==> src/rtl/clock_set_ctrl_if.sv <==
// Key pulses into, and display fields out of, clock_set_ctrl.
interface clock_set_ctrl_if;
  logic       key_mode;
  logic       key_inc;
  logic       key_dec;
  logic [4:0] hour;
  logic [5:0] min;
  logic [5:0] sec;
  logic [5:0] blank;
  logic [1:0] mode;
  logic       tick_1s;

  modport master (
    output key_mode, key_inc, key_dec,
    input  hour, min, sec, blank, mode, tick_1s
  );

  modport slave (
    input  key_mode, key_inc, key_dec,
    output hour, min, sec, blank, mode, tick_1s
  );
endinterface

==> src/rtl/clock_set_ctrl.sv <==
// Time-keeping / time-setting controller for the segment-display clock.
// Define CLOCK_PRESET_EN to reset to INIT_HOUR:INIT_MIN:INIT_SEC instead of 00:00:00.
module clock_set_ctrl #(
  parameter int unsigned CNT_1S    = 50_000_000,
  parameter int unsigned BLINK_CNT = 12_500_000,
  parameter int unsigned INIT_HOUR = 22,
  parameter int unsigned INIT_MIN  = 46,
  parameter int unsigned INIT_SEC  = 40
) (
  input logic           clk,
  input logic           rstn,
  clock_set_ctrl_if.slave io
);

  localparam int unsigned PW = $clog2(CNT_1S);
  localparam int unsigned BW = (BLINK_CNT > 1) ? $clog2(BLINK_CNT) : 1;
  localparam logic [PW-1:0] PRESC_LAST = PW'(CNT_1S - 1);
  localparam logic [BW-1:0] BLINK_LAST = BW'(BLINK_CNT - 1);

`ifdef CLOCK_PRESET_EN
  localparam bit PRESET = 1'b1;
`else
  localparam bit PRESET = 1'b0;
`endif
  localparam logic [4:0] RST_HOUR = PRESET ? 5'(INIT_HOUR) : '0;
  localparam logic [5:0] RST_MIN  = PRESET ? 6'(INIT_MIN)  : '0;
  localparam logic [5:0] RST_SEC  = PRESET ? 6'(INIT_SEC)  : '0;

  typedef enum logic [1:0] {
    RUN      = 2'd0,
    SET_HOUR = 2'd1,
    SET_MIN  = 2'd2,
    SET_SEC  = 2'd3
  } state_t;

  state_t          state, state_n;
  logic [4:0]      hour_q, hour_n;
  logic [5:0]      min_q, min_n, sec_q, sec_n;
  logic [PW-1:0]   presc_q, presc_n;
  logic [BW-1:0]   bcnt_q, bcnt_n;
  logic            bph_q, bph_n;
  logic [5:0]      blank_q, blank_n;
  logic            tick_q, tick_n;
  logic            adj;

  // Out-of-range values (>= last) go to 0 on increment.
  function automatic logic [5:0] inc_wrap(input logic [5:0] v, input logic [5:0] last);
    return (v >= last) ? 6'd0 : v + 6'd1;
  endfunction

  function automatic logic [5:0] dec_wrap(input logic [5:0] v, input logic [5:0] last);
    return (v == 6'd0) ? last : v - 6'd1;
  endfunction

  always_comb begin
    state_n = state;
    hour_n  = hour_q;
    min_n   = min_q;
    sec_n   = sec_q;
    presc_n = '0;
    tick_n  = 1'b0;
    bcnt_n  = (bcnt_q == BLINK_LAST) ? '0 : bcnt_q + BW'(1);
    bph_n   = bph_q ^ (bcnt_q == BLINK_LAST);
    // key_mode wins over inc/dec; both inc and dec together cancel.
    adj     = (io.key_inc ^ io.key_dec) & ~io.key_mode;

    if (io.key_mode) begin
      bcnt_n = '0;
      bph_n  = 1'b0;
      case (state)
        RUN:      state_n = SET_HOUR;
        SET_HOUR: state_n = SET_MIN;
        SET_MIN:  state_n = SET_SEC;
        default:  state_n = RUN;
      endcase
    end

    case (state)
      RUN: begin
        if (presc_q == PRESC_LAST) begin
          tick_n = 1'b1;
          sec_n  = inc_wrap(sec_q, 6'd59);
          if (sec_q >= 6'd59) begin
            min_n = inc_wrap(min_q, 6'd59);
            if (min_q >= 6'd59)
              hour_n = 5'(inc_wrap({1'b0, hour_q}, 6'd23));
          end
        end else begin
          presc_n = presc_q + PW'(1);
        end
      end
      SET_HOUR: if (adj)
        hour_n = io.key_inc ? 5'(inc_wrap({1'b0, hour_q}, 6'd23))
                            : 5'(dec_wrap({1'b0, hour_q}, 6'd23));
      SET_MIN: if (adj)
        min_n = io.key_inc ? inc_wrap(min_q, 6'd59) : dec_wrap(min_q, 6'd59);
      default: if (adj)
        sec_n = io.key_inc ? inc_wrap(sec_q, 6'd59) : dec_wrap(sec_q, 6'd59);
    endcase

    case (state_n)
      SET_HOUR: blank_n = {{2{bph_n}}, 4'b0000};
      SET_MIN:  blank_n = {2'b00, {2{bph_n}}, 2'b00};
      SET_SEC:  blank_n = {4'b0000, {2{bph_n}}};
      default:  blank_n = '0;
    endcase
  end

  always_ff @(posedge clk or negedge rstn) begin
    if (!rstn) begin
      state   <= RUN;
      hour_q  <= RST_HOUR;
      min_q   <= RST_MIN;
      sec_q   <= RST_SEC;
      presc_q <= '0;
      bcnt_q  <= '0;
      bph_q   <= 1'b0;
      blank_q <= '0;
      tick_q  <= 1'b0;
    end else begin
      state   <= state_n;
      hour_q  <= hour_n;
      min_q   <= min_n;
      sec_q   <= sec_n;
      presc_q <= presc_n;
      bcnt_q  <= bcnt_n;
      bph_q   <= bph_n;
      blank_q <= blank_n;
      tick_q  <= tick_n;
    end
  end

  assign io.hour    = hour_q;
  assign io.min     = min_q;
  assign io.sec     = sec_q;
  assign io.blank   = blank_q;
  assign io.mode    = state;
  assign io.tick_1s = tick_q;

endmodule

==> src/flat_wrapper.sv <==
// flat-port wrapper written by rule: the top's interface ports become plain ports
module clock_set_ctrl_flat 
#(
  parameter int unsigned CNT_1S    = 50_000_000,
  parameter int unsigned BLINK_CNT = 12_500_000,
  parameter int unsigned INIT_HOUR = 22,
  parameter int unsigned INIT_MIN  = 46,
  parameter int unsigned INIT_SEC  = 40
)
  (clk, rstn, io_key_mode, io_key_inc, io_key_dec, io_hour, io_min, io_sec, io_blank, io_mode, io_tick_1s);
  clock_set_ctrl_if io_i ();
  input logic clk;
  input logic rstn;
  input wire logic [$bits(io_i.key_mode)-1:0] io_key_mode;
  input wire logic [$bits(io_i.key_inc)-1:0] io_key_inc;
  input wire logic [$bits(io_i.key_dec)-1:0] io_key_dec;
  output wire logic [$bits(io_i.hour)-1:0] io_hour;
  output wire logic [$bits(io_i.min)-1:0] io_min;
  output wire logic [$bits(io_i.sec)-1:0] io_sec;
  output wire logic [$bits(io_i.blank)-1:0] io_blank;
  output wire logic [$bits(io_i.mode)-1:0] io_mode;
  output wire logic [$bits(io_i.tick_1s)-1:0] io_tick_1s;
  assign io_i.key_mode = io_key_mode;
  assign io_i.key_inc = io_key_inc;
  assign io_i.key_dec = io_key_dec;
  assign io_hour = io_i.hour;
  assign io_min = io_i.min;
  assign io_sec = io_i.sec;
  assign io_blank = io_i.blank;
  assign io_mode = io_i.mode;
  assign io_tick_1s = io_i.tick_1s;
  clock_set_ctrl #(.CNT_1S(CNT_1S), .BLINK_CNT(BLINK_CNT), .INIT_HOUR(INIT_HOUR), .INIT_MIN(INIT_MIN), .INIT_SEC(INIT_SEC)) u_core (.clk(clk), .rstn(rstn), .io(io_i));
endmodule
==> config.mk <==
export PLATFORM = ihp-sg13g2
export DESIGN_NAME = clock_set_ctrl_flat
export DESIGN_NICKNAME = d
export VERILOG_FILES = /design/src/rtl/clock_set_ctrl_if.sv /design/src/rtl/clock_set_ctrl.sv /design/src/flat_wrapper.sv
export SDC_FILE = /design/constraint.sdc
export NUM_CORES = 1
export LEC_CHECK = 0
export ABC_AREA = 1
export ABC_CLOCK_PERIOD_IN_PS = 1860
export BUFFER_PORTS_ARGS = -buffer_cell sg13g2_buf_1
export CAP_MARGIN = 20
export CORE_UTILIZATION = 40
export DETAILED_ROUTE_END_ITERATION = 8
export GPL_ROUTABILITY_DRIVEN = 0
export PLACE_DENSITY = 0.61
export SLEW_MARGIN = 20
export SYNTH_ARGS = -nofsm -noshare
export SYNTH_HDL_FRONTEND = slang
export SYNTH_SLANG_ARGS = --single-unit
==> constraint.sdc <==
create_clock -name clk -period 1.86 [get_ports clk]
set_clock_uncertainty 0.05 [all_clocks]
set_input_delay 0.093 -clock clk [delete_from_list [all_inputs] [get_ports clk]]
set_output_delay 0.093 -clock clk [all_outputs]
set_load 0.05 [all_outputs]
Word-level counts from Yosys, hierarchy flattened. Index checks and enable logic that the tools add are counted.

Reduce and logical (&&, ||, !) cells: 11. Mux-type cells: 31. Add/sub/neg operators: 8. Equal/unequal tests: 12. Magnitude comparators: 3. Bitwise operators: 5.

Operators with widths (count): $mux W6 (11); $mux W26 (2); $mux W24 (2); $mux W5 (7); $add A26 B1 Y26 const B (1); $eq A26 B26 Y1 const B (1); $add A24 B1 Y24 const B (1); $eq A24 B24 Y1 const B (1); $pmux W6 S2 (2); $pmux W6 S3 (1); $add A6 B1 Y6 const B (2); $ge A6 B6 Y1 const B (2); $logic_not A6 Y1 (2); $sub A6 B1 Y6 const B (2); $ne A2 B1 Y1 const B (5); $pmux W5 S2 (1); $eq A2 B2 Y1 const B (3); $pmux W2 S3 (1); $reduce_bool A2 Y1 (3); $add A5 B1 Y5 const B (1); $ge A5 B5 Y1 const B (1); $logic_not A5 Y1 (1); $reduce_and A5 Y1 (1); $sub A5 B1 Y5 const B (1); other kinds (10) (15).

Input bits: 5. Output and inout bits: 26. Flip-flop bits (word level): 77.

Depth between registers and ports, before layout. Gate-level depths: netlist of the first run.

Word-level depth: 6. Depth in mapped cells: 12. Mapped depth without buffers: 12.

Worst setup path before layout of the first run. Ideal clock, no wire load.

Kind: register -> register. From: register u_core.bcnt_q[0]. To: register u_core.bcnt_q[20]. Arrival time: 1.497 ns. Cell stages (with the launch flop): 12. Library setup time: 0.127 ns. Setup slack: 0.186 ns. Data required time: 1.683 ns. Path through: dfrbpq_1 nand3_1 nor3_2 nand3_1 nor3_2 nand3_1 nor3_2 nand3_1 nor2b_2 and2_1 nor2_1 nor3_2.

Word-level cells in the longest chain between the ends: 3. Elaborated cells between the ends (all ways): 4. Those cells by class: add/sub (1); eq/ne (1); mux (2).

Ends and longest elaborated chain: from (decl) (RTL line clock_set_ctrl.sv:40) `logic [BW-1:0] bcnt_q, bcnt_n;`; from (signal assigned) (RTL line clock_set_ctrl.sv:126) `bcnt_q <= bcnt_n;`; $add A24 B1 Y24 / $eq A24 B24 Y1 (equally long branches) (RTL line clock_set_ctrl.sv:62) `bcnt_n = (bcnt_q == BLINK_LAST) ? '0 : bcnt_q + BW'(1);`; $mux W24 (*) (RTL line clock_set_ctrl.sv:62); $mux W24 (*) (RTL line clock_set_ctrl.sv:67) `if (io.key_mode) begin`; net u_core.bcnt_n[20] (RTL line clock_set_ctrl.sv:40).

The timed path passes the listed nets; every way through them passes the cells marked *. A chain may end at the register's enable or synchronous reset.

Final worst setup path of the first run.
From: register u_core.presc_q[0]. To: register u_core.presc_q[23].

Word-level cells in the longest chain between the ends: 3. Elaborated cells between the ends (all ways): 4. Those cells by class: add/sub (1); eq/ne (1); mux (2).

Ends and longest elaborated chain: from (decl) (RTL line clock_set_ctrl.sv:39) `logic [PW-1:0] presc_q, presc_n;`; from (signal assigned) (RTL line clock_set_ctrl.sv:125) `presc_q <= presc_n;`; $add A26 B1 Y26 / $eq A26 B26 Y1 (equally long branches) (RTL line clock_set_ctrl.sv:89, clock_set_ctrl.sv:80); $mux W26 (*) (RTL line clock_set_ctrl.sv:80) `if (presc_q == PRESC_LAST) begin`; $mux W26 (*) (RTL line clock_set_ctrl.sv:78) `case (state)`; net u_core.presc_n[23] (RTL line clock_set_ctrl.sv:39).

Marked as above.

==> results of run 1 <==
==> per-layer routing <==
layer | part of all wire [%] | vias up
Metal3 | 48 | 26
Metal5 | 0 | -
Metal4 | 0.80 | 0
Metal1 | - | 1784
Metal2 | 52 | 1497
==> flip-flops by register name, summed over array words and instances (netlist names) <==
name               flops
u_core.io.sec          6
u_core.io.min          6
u_core.io.blank        3
u_core.bph_q           1
u_core.io.mode         2
u_core.presc_q        26
u_core.io.tick_1s      1
u_core.bcnt_q         24
u_core.io.hour         5
==> kinds of logic after synthesis <==
group                  synth area share, %
AO/OA/AOI/OAI                        6.810
AND/OR/NAND/NOR                      32.19
flip-flops                           52.55
buffers and inverters                7.338
XOR/XNOR                            0.8417
multiplexers                        0.2630
==> power groups by stage <==
stage               Clock (mW)  Sequential (mW)  Combinational [mW]
floorplan                    0             2.87               0.563
finish                    1.07             2.57                1.18
global placement             0             2.59                1.16
CTS                       1.11             2.57                1.19
global route              1.17             2.60                1.31
detailed placement           0             2.59                1.18
==> how the worst max path moves through the flow <==
| stage | from | to | slack, ps | depth (start not counted) |
|---|---|---|---|---|
| floorplan | u_core.bcnt_q[0] | u_core.bcnt_q[20] | 190 | 11 |
| global placement | u_core.presc_q[0] | u_core.presc_q[23] | 60 | 13 |
| detailed placement | u_core.presc_q[0] | u_core.presc_q[23] | 10 | 13 |
| CTS | u_core.presc_q[0] | u_core.presc_q[23] | 100 | 13 |
| global route | u_core.bcnt_q[0] | u_core.bcnt_q[23] | -0.6 | 12 |
| finish | u_core.presc_q[0] | u_core.presc_q[23] | 130 | 14 |
==> critical path, cell delays in order (launching register included) <==
cell and delay (ps):
dfrbpq_2 200, nand2_2 60, nor3_2 150, nand4_1 120, buf_2 120, nor3_2 110
nand3_1 140, nor3_2 120, nand3_1 90, buf_4 110, nor3_2 150, nand2_2 80
inv_2 30, nor2_1 30, nor2_1 60
==> metrics by stage <==
| stage | hold WS [ps] | cell area, um2 | total power, mW | TNS, ps | setup slack [ps] |
|---|---|---|---|---|---|
| floorplan | 140.0 | 6898 | 3.432 | 0 | 185.9 |
| global placement | 219.9 | 7298 | 3.751 | 0 | 63.07 |
| detailed placement | 231.6 | 7298 | 3.775 | 0 | 13.34 |
| CTS | 133.1 | 7746 | 4.865 | 0 | 95.64 |
| global route | 150.0 | 7873 | 5.082 | -0.5769 | -0.5769 |
| finish | 156.7 | 7873 | 4.827 | 0 | 126.0 |
==> cell type report <==
class	count	area share, %
Clock buffer	17	4.978
Inverter	81	5.623
Timing Repair Buffer	79	7.536
Sequential cell	74	46.09
Multi-Input combinational cell	313	35.35
Clock inverter	6	0.4148
==> what timing repair did <==
action                                 CTS  global route
endpoints found under the hold margin    1             0
setup endpoints to repair                1            18
resized for setup                        0             9
pin swaps                                1            11
setup buffers                            1            13
hold buffers                             1             0
==> placed cells by master, fill, tap and decap left out, types with 2 or more instances in the layout <==
cell	instances
buf_2	2
nand3_1	29
dfrbpq_2	2
buf_4	2
nor3_1	49
dfrbpq_1	72
nand2b_1	5
nor4_1	4
a22oi_1	4
o21ai_1	33
inv_1	86
nor2_1	86
nor3_2	11
and2_1	4
buf_1	75
nor2b_1	12
nand4_1	4
buf_8	16
xnor2_1	3
nand2_1	46
nand2_2	2
a21oi_1	10
==> summary.txt, run 1 <==
Global route
  • First-pass GRT wire length: about 19 mm
  • Busiest grt layer: Metal2
  • Antenna violations before repair: 0
  • Metal3 usage: 9.813%
  • Largest net degree at the start of global routing: 17
  • Metal4 Usage GRT: 0%
  • Number of global-route vias before repair: 3357
  • GRT Total Usage: 5.763%
  • Gr ovfl total: 0
  • Metal2 GRT Util: 13.64%

Pwr
  • Switching Share: between 20 and 30%
  • Cell area power density: just over 600 nW/um2
  • Clock power frac: 22.3%
  • Combinational power share: 24.4%
  • Psw: 1.398 mW
  • Leak Pwr: 587.7 nW
  • Internal power: about 3.4 mW
  • Peak supply drop: slightly below 0.004 V
  • Seq pwr share: 53.3%

Yosys
  • Commonest cells post-synth: nor2_1, inv_1, dfrbpq_1
  • Ys flop type: dfrbpq_1
  • Top cells by area, synth: dfrbpq_1, nor2_1, nor3_1
  • Cell taking the most area after synthesis: dfrbpq_1
  • Register area share after synthesis: between 50% and 60%
  • Ys Warns: 1
  • Yosys top cell area share: 52.55%
  • Synthesized cell area: 6898 um2
  • Synth unique cells: 28
  • Yosys reg bits: 74
  • Post-Synthesis Net Count: around 480
  • Cell with the most instances after synthesis: nor2_1
  • Avg Inst Size Synth: between 10 and 15 um2
  • Cells after Synth: 477

Floorplan
  • Io pins: 31
  • Tap cell count: 0
  • Initial Util: around 41%
  • DIE AREA: ~28000 um2
  • Row Count: 34
  • DIE WIDTH: 166.3 um
  • Core Box Area: 16840 um2
  • Die Y-Extent: 166.3 um

Timing
  • Final Cycle Share: between 90% and 100%
  • Worst Tran Pin Value: 278.6 ps
  • Final setup fails: 0
  • Slew headroom: 88.89%
  • Fmax: 576.7 MHz
  • Slew Viols, Final: 0
  • Max-fanout violation count: 1
  • Hold Vio Cnt, Final: 0
  • Final worst path period need: 1734 ps

Final layout
  • Fillcell total: 1029
  • Multi-input gate area: 2783 um2
  • Final std cells w/o fill: 570
  • Layout Nets: 571
  • Reg area: 3629 um2
  • Inserted Diodes: 0
  • Utilization after layout: 46.75%
  • Share of cells above drive strength 1: under 10%
  • Layout area overhead: 14.12%

Drt
  • DRT Pass-1 Iters: 4
  • WL Metal2: between 5 and 6 mm
  • DR iter-0 viols: 173
  • Routed wire per std cell: 19.75 um
  • DRC: 0
  • Antenna-violating nets left: 0
  • Metal4 Wirelength: around 90 um
  • Vias/cell: 5.802
  • Via Count: 3307
  • Final WL: about 11 mm
  • Metal3 WL post-DR: 5.356 mm

Clocking
  • Worst skew pair latency: 330 ps
  • CTS Root Cell: buf_4
  • H-tree depth: 4
  • CTS buffer count: 17
  • CTS max path bufs: 2
  • CTS clk-pin slew, worst paths: about 30 ps
  • Clock Sink Count: between 70 and 80
  • TritonCTS clock tree: built

Critical path
  • Arr. time, crit path: about 1900 ps
  • Crit start category: flip-flop
  • Reg2reg setup slack: around 130 ps
  • WS Path Type: reg2reg
  • Reg2reg start: u_core.presc_q[0]
  • Worst r2r dst: u_core.presc_q[23]
  • CP endpoint kind: flip-flop
  • Worst endpoint required time: ~2000 ps
  • R2r worst-path depth: 14
  • Crit-path max FO: 5

Outcome
  • Failing checks: max-fanout violations
  • Status: complete, but fails checks

Place
  • I/O Buffers: 30
  • Cell Count Post-Placement: 532
  • Post-DP HPWL: ~8.6 mm

Flow run
  • Maxcap violations: 0

Min path
  • HP Class: in2async
Power figures use the tool's default switching activity.
==> inputs of run 2 (changes only) <==
--- a/config.mk
+++ b/config.mk
@@ -9,10 +9,11 @@
 export ABC_CLOCK_PERIOD_IN_PS = 1860
 export BUFFER_PORTS_ARGS = -buffer_cell sg13g2_buf_1
 export CAP_MARGIN = 20
-export CORE_UTILIZATION = 40
+export CORE_UTILIZATION = 45
+export CTS_BUF_LIST = sg13g2_buf_8 sg13g2_buf_16
 export DETAILED_ROUTE_END_ITERATION = 8
 export GPL_ROUTABILITY_DRIVEN = 0
-export PLACE_DENSITY = 0.61
+export PLACE_DENSITY = 0.67
 export SLEW_MARGIN = 20
 export SYNTH_ARGS = -nofsm -noshare
 export SYNTH_HDL_FRONTEND = slang
==> run 2 against run 1 <==
Compared with the run above:
- the run still ends with max-fanout violations unresolved
- routed wire length shrank 0.48%
- fmax is 3.1% lower
- global-route usage increased by 0.24 points
- critical path type unchanged
==> summary.txt, run 2 (same netlist as run 1, synthesis figures left out) <==
Critical path
  • WS Path Type: reg2reg (unchanged)
  • Reg2reg setup slack: 70 ps (was 130 ps)
  • Crit start category: flip-flop (unchanged)
  • Largest stage delay on the critical path: 200 ps (about the same)
  • CP cell instances: nand2_2, nor3_2, nand4_1, nor3_2, nand3_1, nor3_2, nand3_1, buf_4, nor3_2, nand2_1, inv_2, nor2_1, nor2_1 (was nand2_2, nor3_2, nand4_1, buf_2, nor3_2, nand3_1, nor3_2, nand3_1, buf_4, nor3_2, nand2_2, inv_2, nor2_1, nor2_1)
  • Crit-path max FO: 6 (was 5)
  • CP max-delay cell: nand4_1 (was dfrbpq_2)
  • Worst path most repeated cell: nor3_2 (unchanged)
  • Reg2reg start: u_core.presc_q[1] (was u_core.presc_q[0])
  • Arr. time, crit path: 1900 ps (was 1890 ps)
  • CP endpoint kind: flip-flop (unchanged)
  • Worst r2r dst: u_core.presc_q[23] (unchanged)
  • Worst endpoint required time: 1970 ps (was 2020 ps)
  • R2r worst-path depth: 13 (was 14)
  • Crit path from: u_core.presc_q[1] (was u_core.presc_q[0])

Final layout
  • Layout area overhead: 21.15% (was 14.12%)
  • Max FFs per register: 26 (unchanged)
  • Final Cell Area: 8357 um2 (was 7873 um2)
  • Most flop-heavy register: u_core.presc_q (unchanged)
  • Share of cells above drive strength 1: 8.966% (was 7.018%)
  • Inserted Diodes: 0 (unchanged)
  • Biggest regs: u_core.presc_q: 26 flops, u_core.bcnt_q: 24 flops (unchanged)
  • Multi-input gate area: 2816 um2 (was 2783 um2)
  • Fillcell total: 797 (was 1029)
  • Reg area: 3632 um2 (was 3629 um2)
  • Commonest non-fill, non-tap cells in the layout: inv_1, nor2_1, buf_1 (unchanged)
  • Layout Nets: 581 (was 571)
  • Commonest non-fill, non-tap cell in the layout: inv_1

Timing
  • Final Cycle Share: 96.18% (was 93.23%)
  • Hold Vio Cnt, Final: 0 (unchanged)
  • Min Hold Slack: 24.13 ps (was 156.7 ps)
  • Slew headroom: 88.34% (was 88.89%)
  • Final setup fails: 0 (unchanged)
  • Final worst path period need: 1789 ps (was 1734 ps)
  • Max-fanout violation count: 1 (unchanged)
  • RSZ-0062 raised after global routing: true
  • Fmax: 559.0 MHz (was 576.7 MHz)
  • Slew Viols, Final: 0 (unchanged)
  • Worst Tran Pin Value: 292.4 ps (was 278.6 ps)

Drt
  • Vias/cell: 5.697 (was 5.802)
  • DRC: 0 (unchanged)
  • Metal4 Wirelength: 228 um (was 90 um)
  • WL Metal2: 6.001 mm (was 5.812 mm)
  • DR iter-0 viols: 165 (was 173)
  • Routed wire per std cell: 19.32 um (was 19.75 um)
  • Highest routed layer: Metal4 (unchanged)
  • DRT Pass-1 Iters: 4 (unchanged)
  • Via Count: 3304 (was 3307)
  • Metal3 WL post-DR: 4.975 mm (was 5.356 mm)
  • Antenna-violating nets left: 0 (unchanged)
  • Final WL: 11.21 mm (was 11.26 mm)

Place
  • I/O Buffers: 30 (unchanged)
  • Cell Area, Placed: 7265 um2 (was 7298 um2)
  • Post-DP HPWL: 8.292 mm (was 8.597 mm)

Floorplan
  • Die Y-Extent: 158.8 um (was 166.3 um)
  • Tap cell count: 0 (unchanged)
  • DIE AREA: 25220 um2 (was 27660 um2)
  • Row Count: 32 (was 34)
  • Io pins: 31 (unchanged)
  • Initial Util: 46.23% (was 40.96%)
  • DIE WIDTH: 158.8 um (was 166.3 um)
  • Core Box Area: 14920 um2 (was 16840 um2)

Clocking
  • CTS clk-pin slew, worst paths: 30 ps (about the same)
  • Hold Buf Count CTS: 0 (was 1)
  • H-tree depth: 4 (unchanged)
  • CTS max path bufs: 2 (unchanged)
  • CTS Root Cell: buf_8 (was buf_4)
  • TritonCTS clock tree: built (unchanged)
  • CTS buffer count: 17 (unchanged)
  • Clock Sink Count: 74 (unchanged)
  • Worst skew pair latency: 290 ps (was 330 ps)

Min path
  • HP Class: in2reg (was in2async)
  • Min-delay src: io_key_mode
  • WHS Path Cells: 4
  • Hold path endpoint: u_core.bcnt_q[23]

Global route
  • First-pass GRT wire length: 17.99 mm (was 18.85 mm)
  • Number of global-route vias before repair: 3246 (was 3357)
  • GRT Total Usage: 6.007% (was 5.763%)
  • Antenna violations before repair: 0 (unchanged)
  • Gr ovfl total: 0 (unchanged)
  • Largest net degree at the start of global routing: 17 (unchanged)

Pwr
  • Clock power frac: 32.5% (was 22.3%)
  • Internal power: 4.072 mW (was 3.429 mW)
  • Seq pwr share: 46.3% (was 53.3%)
  • Combinational power share: 21.2% (was 24.4%)
  • Switching Share: 26.63% (was 28.95%)
  • Psw: 1.478 mW (was 1.398 mW)
  • Leak Pwr: 460.0 nW (was 587.7 nW)
  • Cell area power density: 664.2 nW/um2 (was 613.2 nW/um2)
  • Peak supply drop: 0.01712 V (was 0.003933 V)

Outcome
  • Failing checks: max-fanout violations (unchanged)
  • Status: complete, but fails checks (unchanged)

Flow run
  • Maxcap violations: 0 (unchanged)
-- run 2: through the flow --
step | cells | power, mW | TNS (ps) | util (%) | setup WS, ps
after floorplan | 477 | 3.432 | 0 | - | 185.9
after global placement | 527 | 3.721 | 0 | 48.69 | 130.3
after detailed placement | 527 | 3.744 | 0 | 48.69 | 106.5
after CTS | 550 | 5.570 | 0 | 53.93 | 68.61
after global routing | 580 | 5.780 | -946.3 | 56.01 | -125.3
final | 580 | 5.551 | 0 | 56.01 | 71.09
-- run 2: worst max-delay path: cells and delay by family (launching register included) --
family | cells | cell delay (ps)
and+or+nand+nor | 11 | 1270
DFF | 1 | 190
buffers and inverters | 2 | 160
-- run 2: worst max-delay path by stage --
stage / slack, ps / endpoint / cells after the start
final: 70 / u_core.presc_q[23] / 13
after global routing: -130 / u_core.bcnt_q[23] / 12
after CTS: 70 / u_core.presc_q[23] / 13
after detailed placement: 110 / u_core.bcnt_q[20] / 11
after global placement: 130 / u_core.presc_q[23] / 13
after floorplan: 190 / u_core.bcnt_q[20] / 11
-- run 2: final cells by class --
| class | instances | area share, % |
|---|---|---|
| clock buffers | 17 | 8.967 |
| clock inverters | 6 | 0.3908 |
| inverters | 81 | 5.297 |
| multi-input cells | 313 | 33.70 |
| flip-flops and latches | 74 | 43.47 |
| repair buffers | 89 | 8.185 |
-- run 2: what timing repair did --
item / CTS / global route
gates resized for setup: 0 / 18
setup buffers: 0 / 30
endpoints found under the setup margin: 0 / 20
-- run 2: routing by layer --
layer / vias to the layer above / GRT usage, %
Metal1: 1808 / -
Metal2: 1446 / 14.57
Metal3: 50 / 9.980
Metal4: 0 / 0
Metal5: - / 0
-- run 2: power by group through the flow --
stage	sequential (mW)	clock [mW]	combinational, mW
after detailed placement	2.58	0	1.16
after global routing	2.59	1.89	1.30
after global placement	2.58	0	1.14
final	2.57	1.81	1.18
after CTS	2.57	1.84	1.16
after floorplan	2.87	0	0.563
==> inputs of run 3 (changes only) <==
--- a/config.mk
+++ b/config.mk
@@ -11,6 +11,7 @@
 export CAP_MARGIN = 20
 export CORE_UTILIZATION = 45
 export CTS_BUF_LIST = sg13g2_buf_8 sg13g2_buf_16
+export CTS_CLUSTER_SIZE = 4
 export DETAILED_ROUTE_END_ITERATION = 8
 export GPL_ROUTABILITY_DRIVEN = 0
 export PLACE_DENSITY = 0.67
==> constraint.sdc (replaced) <==
create_clock -name clk -period 1.86 [get_ports clk]
set_clock_uncertainty 0.05 [all_clocks]
set_input_delay 0.372 -clock clk [delete_from_list [all_inputs] [get_ports clk]]
set_output_delay 0.372 -clock clk [all_outputs]
set_load 0.05 [all_outputs]
==> run 3 against run 2 <==
Compared with the run above:
- the run still ends with max-fanout violations unresolved
- via count is 1.8% lower
- final area is 2.7% lower
- flip-flop and latch count stayed put
- register-to-register slack better by 50 ps
- setup slack better by 46 ps
- combinational power hardly changed
- total power hardly changed
- routed wire length is 1.3% lower
- global-route usage is 0.24 points higher
- die area stayed put
- sequential power hardly changed
- sequential share of layout area is 1.1 points higher
- critical endpoint unchanged
- largest power group unchanged
==> summary.txt, run 3 (same netlist as run 1, synthesis figures left out) <==
Outcome
  • Status: complete, but fails checks (unchanged)
  • Failing checks: max-fanout violations (unchanged)

Critical path
  • Worst path most repeated cell: nor3_2 (unchanged)
  • Worst r2r dst: u_core.presc_q[23] (unchanged)
  • WS Path Type: reg2reg (unchanged)
  • Largest stage delay on the critical path: 220 ps (was 200 ps)
  • Reg2reg start: u_core.presc_q[0] (was u_core.presc_q[1])
  • Reg2reg setup slack: 120 ps (was 70 ps)
  • Crit start category: flip-flop (unchanged)
  • Crit-path max FO: 6 (unchanged)
  • R2r worst-path depth: 13 (unchanged)
  • WP buf/inv: 2 (unchanged)
  • Arr. time, crit path: 1860 ps (was 1900 ps)
  • CP cell instances: nand2_2, nor3_2, nand4_1, nor3_2, nand3_1, nor3_2, nand3_1, buf_1, nor3_2, nand2_1, inv_1, nor2_1, nor2_1 (was nand2_2, nor3_2, nand4_1, nor3_2, nand3_1, nor3_2, nand3_1, buf_4, nor3_2, nand2_1, inv_2, nor2_1, nor2_1)
  • Crit path from: u_core.presc_q[0] (was u_core.presc_q[1])
  • Top delay family on crit path: simple AND/OR/NAND/NOR gates (unchanged)
  • Worst endpoint required time: 1980 ps (was 1970 ps)
  • CP max-delay cell: nand4_1 (unchanged)
  • CP endpoint kind: flip-flop (unchanged)

Global route
  • Number of global-route vias before repair: 3283 (was 3246)
  • First-pass GRT wire length: 18.76 mm (was 17.99 mm)
  • Largest net degree at the start of global routing: 17 (unchanged)
  • GRT Total Usage: 6.250% (was 6.007%)
  • Gr ovfl total: 0 (unchanged)
  • Antenna violations before repair: 0 (unchanged)

Place
  • I/O Buffers: 30 (unchanged)
  • DP Worst Slack: 72.08 ps (was 106.5 ps)
  • Post-DP HPWL: 8.429 mm (was 8.292 mm)
  • Cell Count Post-Placement: 527 (unchanged)
  • Cell Area, Placed: 7288 um2 (was 7265 um2)

Drt
  • DRC: 0 (unchanged)
  • DR iter-0 viols: 190 (was 165)
  • Via Count: 3243 (was 3304)
  • Vias/cell: 5.822 (was 5.697)
  • Routed wire per std cell: 19.86 um (was 19.32 um)
  • DRT Pass-1 Iters: 4 (unchanged)
  • Final WL: 11.06 mm (was 11.21 mm)
  • Antenna-violating nets left: 0 (unchanged)

Clocking
  • CTS clk-pin slew, worst paths: 30 ps (about the same)
  • TritonCTS clock tree: built (unchanged)
  • CTS Root Cell: buf_8 (unchanged)
  • H-tree depth: 4 (unchanged)
  • CTS buffer count: 17 (unchanged)
  • Clock Sink Count: 74 (unchanged)
  • Worst skew pair latency: 290 ps (about the same)
  • CTS max path bufs: 2 (unchanged)

Final layout
  • Inserted Diodes: 0 (unchanged)
  • Most flop-heavy register: u_core.presc_q (unchanged)
  • Reg area: 3625 um2 (was 3632 um2)
  • Final std cells w/o fill: 557 (was 580)
  • Layout area overhead: 17.83% (was 21.15%)
  • Share of cells above drive strength 1: 6.463% (was 8.966%)
  • Layout Nets: 558 (was 581)
  • Multi-input gate area: 2767 um2 (was 2816 um2)
  • Commonest non-fill, non-tap cells in the layout: inv_1, nor2_1, dfrbpq_1 (was inv_1, nor2_1, buf_1)
  • Final Cell Area: 8129 um2 (was 8357 um2)
  • Fillcell total: 826 (was 797)
  • Biggest regs: u_core.presc_q: 26 flops, u_core.bcnt_q: 24 flops (unchanged)
  • Commonest non-fill, non-tap cell in the layout: inv_1 (unchanged)
  • Max FFs per register: 26 (unchanged)

Floorplan
  • DIE WIDTH: 158.8 um (unchanged)
  • Core Box Area: 14920 um2 (unchanged)
  • Tap cell count: 0 (unchanged)
  • Initial Util: 46.23% (unchanged)
  • DIE AREA: 25220 um2 (unchanged)
  • Row Count: 32 (unchanged)
  • Io pins: 31 (unchanged)
  • Die Y-Extent: 158.8 um (unchanged)

Min path
  • HP Class: reg2reg (was in2reg)
  • Min-delay src: u_core.presc_q[0] (was io_key_mode)
  • WHS Path Cells: 1 (was 4)
  • Hold path endpoint: u_core.presc_q[0] (was u_core.bcnt_q[23])

Timing
  • Max-fanout violation count: 1 (unchanged)
  • Final setup fails: 0 (unchanged)
  • Slew Viols, Final: 0 (unchanged)
  • Worst setup margin: 117.1 ps (was 71.09 ps)
  • Setup TNS: 0 ps (unchanged)
  • Final worst path period need: 1743 ps (was 1789 ps)
  • RSZ-0062 raised after global routing: true (unchanged)
  • Fmax: 573.8 MHz (was 559.0 MHz)
  • Hold Vio Cnt, Final: 0 (unchanged)
  • Slew headroom: 83.65% (was 88.34%)
  • Final Cycle Share: 93.70% (was 96.18%)
  • Worst Tran Pin Value: 409.9 ps (was 292.4 ps)

Pwr
  • Switching Share: 26.84% (was 26.63%)
  • Psw: 1.489 mW (was 1.478 mW)
  • Clock power frac: 32.8% (was 32.5%)
  • Total Power: 5.550 mW (was 5.551 mW)
  • Leak Pwr: 469.5 nW (was 460.0 nW)
  • Seq pwr share: 46.3% (about the same)
  • Internal power: 4.060 mW (was 4.072 mW)
  • Combinational power share: 20.9% (was 21.2%)
  • Peak supply drop: 0.009422 V (was 0.01712 V)
  • Cell area power density: 682.7 nW/um2 (was 664.2 nW/um2)

Flow run
  • Maxcap violations: 0 (unchanged)
run 3: cell count changes in the layout (fill, tap and decap cells not counted), moves of 4 or more:
cell | before | now
buf_1 | 82 | 61
dfrbpq_1 | 70 | 74
dfrbpq_2 | 4 | 0
nor3_1 | 46 | 50
nor3_2 | 14 | 10
run 3: layer usage:
metal   vias up  wire length (um)  part of all wire [%]  global-route usage, %
Metal5        -                 0                     0                      0
Metal4        0               185                   1.7                      0
Metal3       47              5033                    45                  10.31
Metal2     1431              5845                    53                  15.26
Metal1     1765                 -                     -                      -
run 3: worst max path at each step:
| stage | slack, ps | cells past startpoint | to |
|---|---|---|---|
| 4_1_cts | 50 | 11 | u_core.bcnt_q[20] |
| 3_5_place_dp | 70 | 11 | u_core.bcnt_q[20] |
| 5_1_grt | -40 | 13 | u_core.presc_q[23] |
| 3_3_place_gp | 140 | 13 | u_core.presc_q[23] |
| 6_report | 120 | 13 | u_core.presc_q[23] |
| 2_1_floorplan | 190 | 11 | u_core.bcnt_q[20] |
run 3: metrics by stage:
| step | hold WS, ps | util, % |
|---|---|---|
| after floorplan | 207.9 | - |
| after CTS | 236.0 | 54.09 |
| final | 232.4 | 54.47 |
| after global placement | 220.5 | 48.84 |
| after detailed placement | 227.1 | 48.84 |
| after global routing | 250.9 | 54.47 |
run 3: power groups by stage:
| stage | sequential, mW | clock, mW | combinational [mW] |
|---|---|---|---|
| after floorplan | 2.87 | 0 | 0.563 |
| after global placement | 2.58 | 0 | 1.14 |
| after detailed placement | 2.59 | 0 | 1.16 |
| after CTS | 2.57 | 1.85 | 1.17 |
| after global routing | 2.60 | 1.91 | 1.28 |
| final | 2.57 | 1.82 | 1.16 |
run 3: area by class of cell:
cell class	instances	area share, %
flip-flops and latches	74	44.60
multi-input cells	313	34.04
clock buffers	17	9.219
repair buffers	66	6.317
inverters	81	5.424
clock inverters	6	0.4018
run 3: what timing repair did:
action                                  4_1_cts  5_1_grt
endpoints found under the hold margin         0        0
gates resized for setup                       0        0
hold buffers                                  0        0
endpoints found under the setup margin        0       17
setup buffers                                 0        7
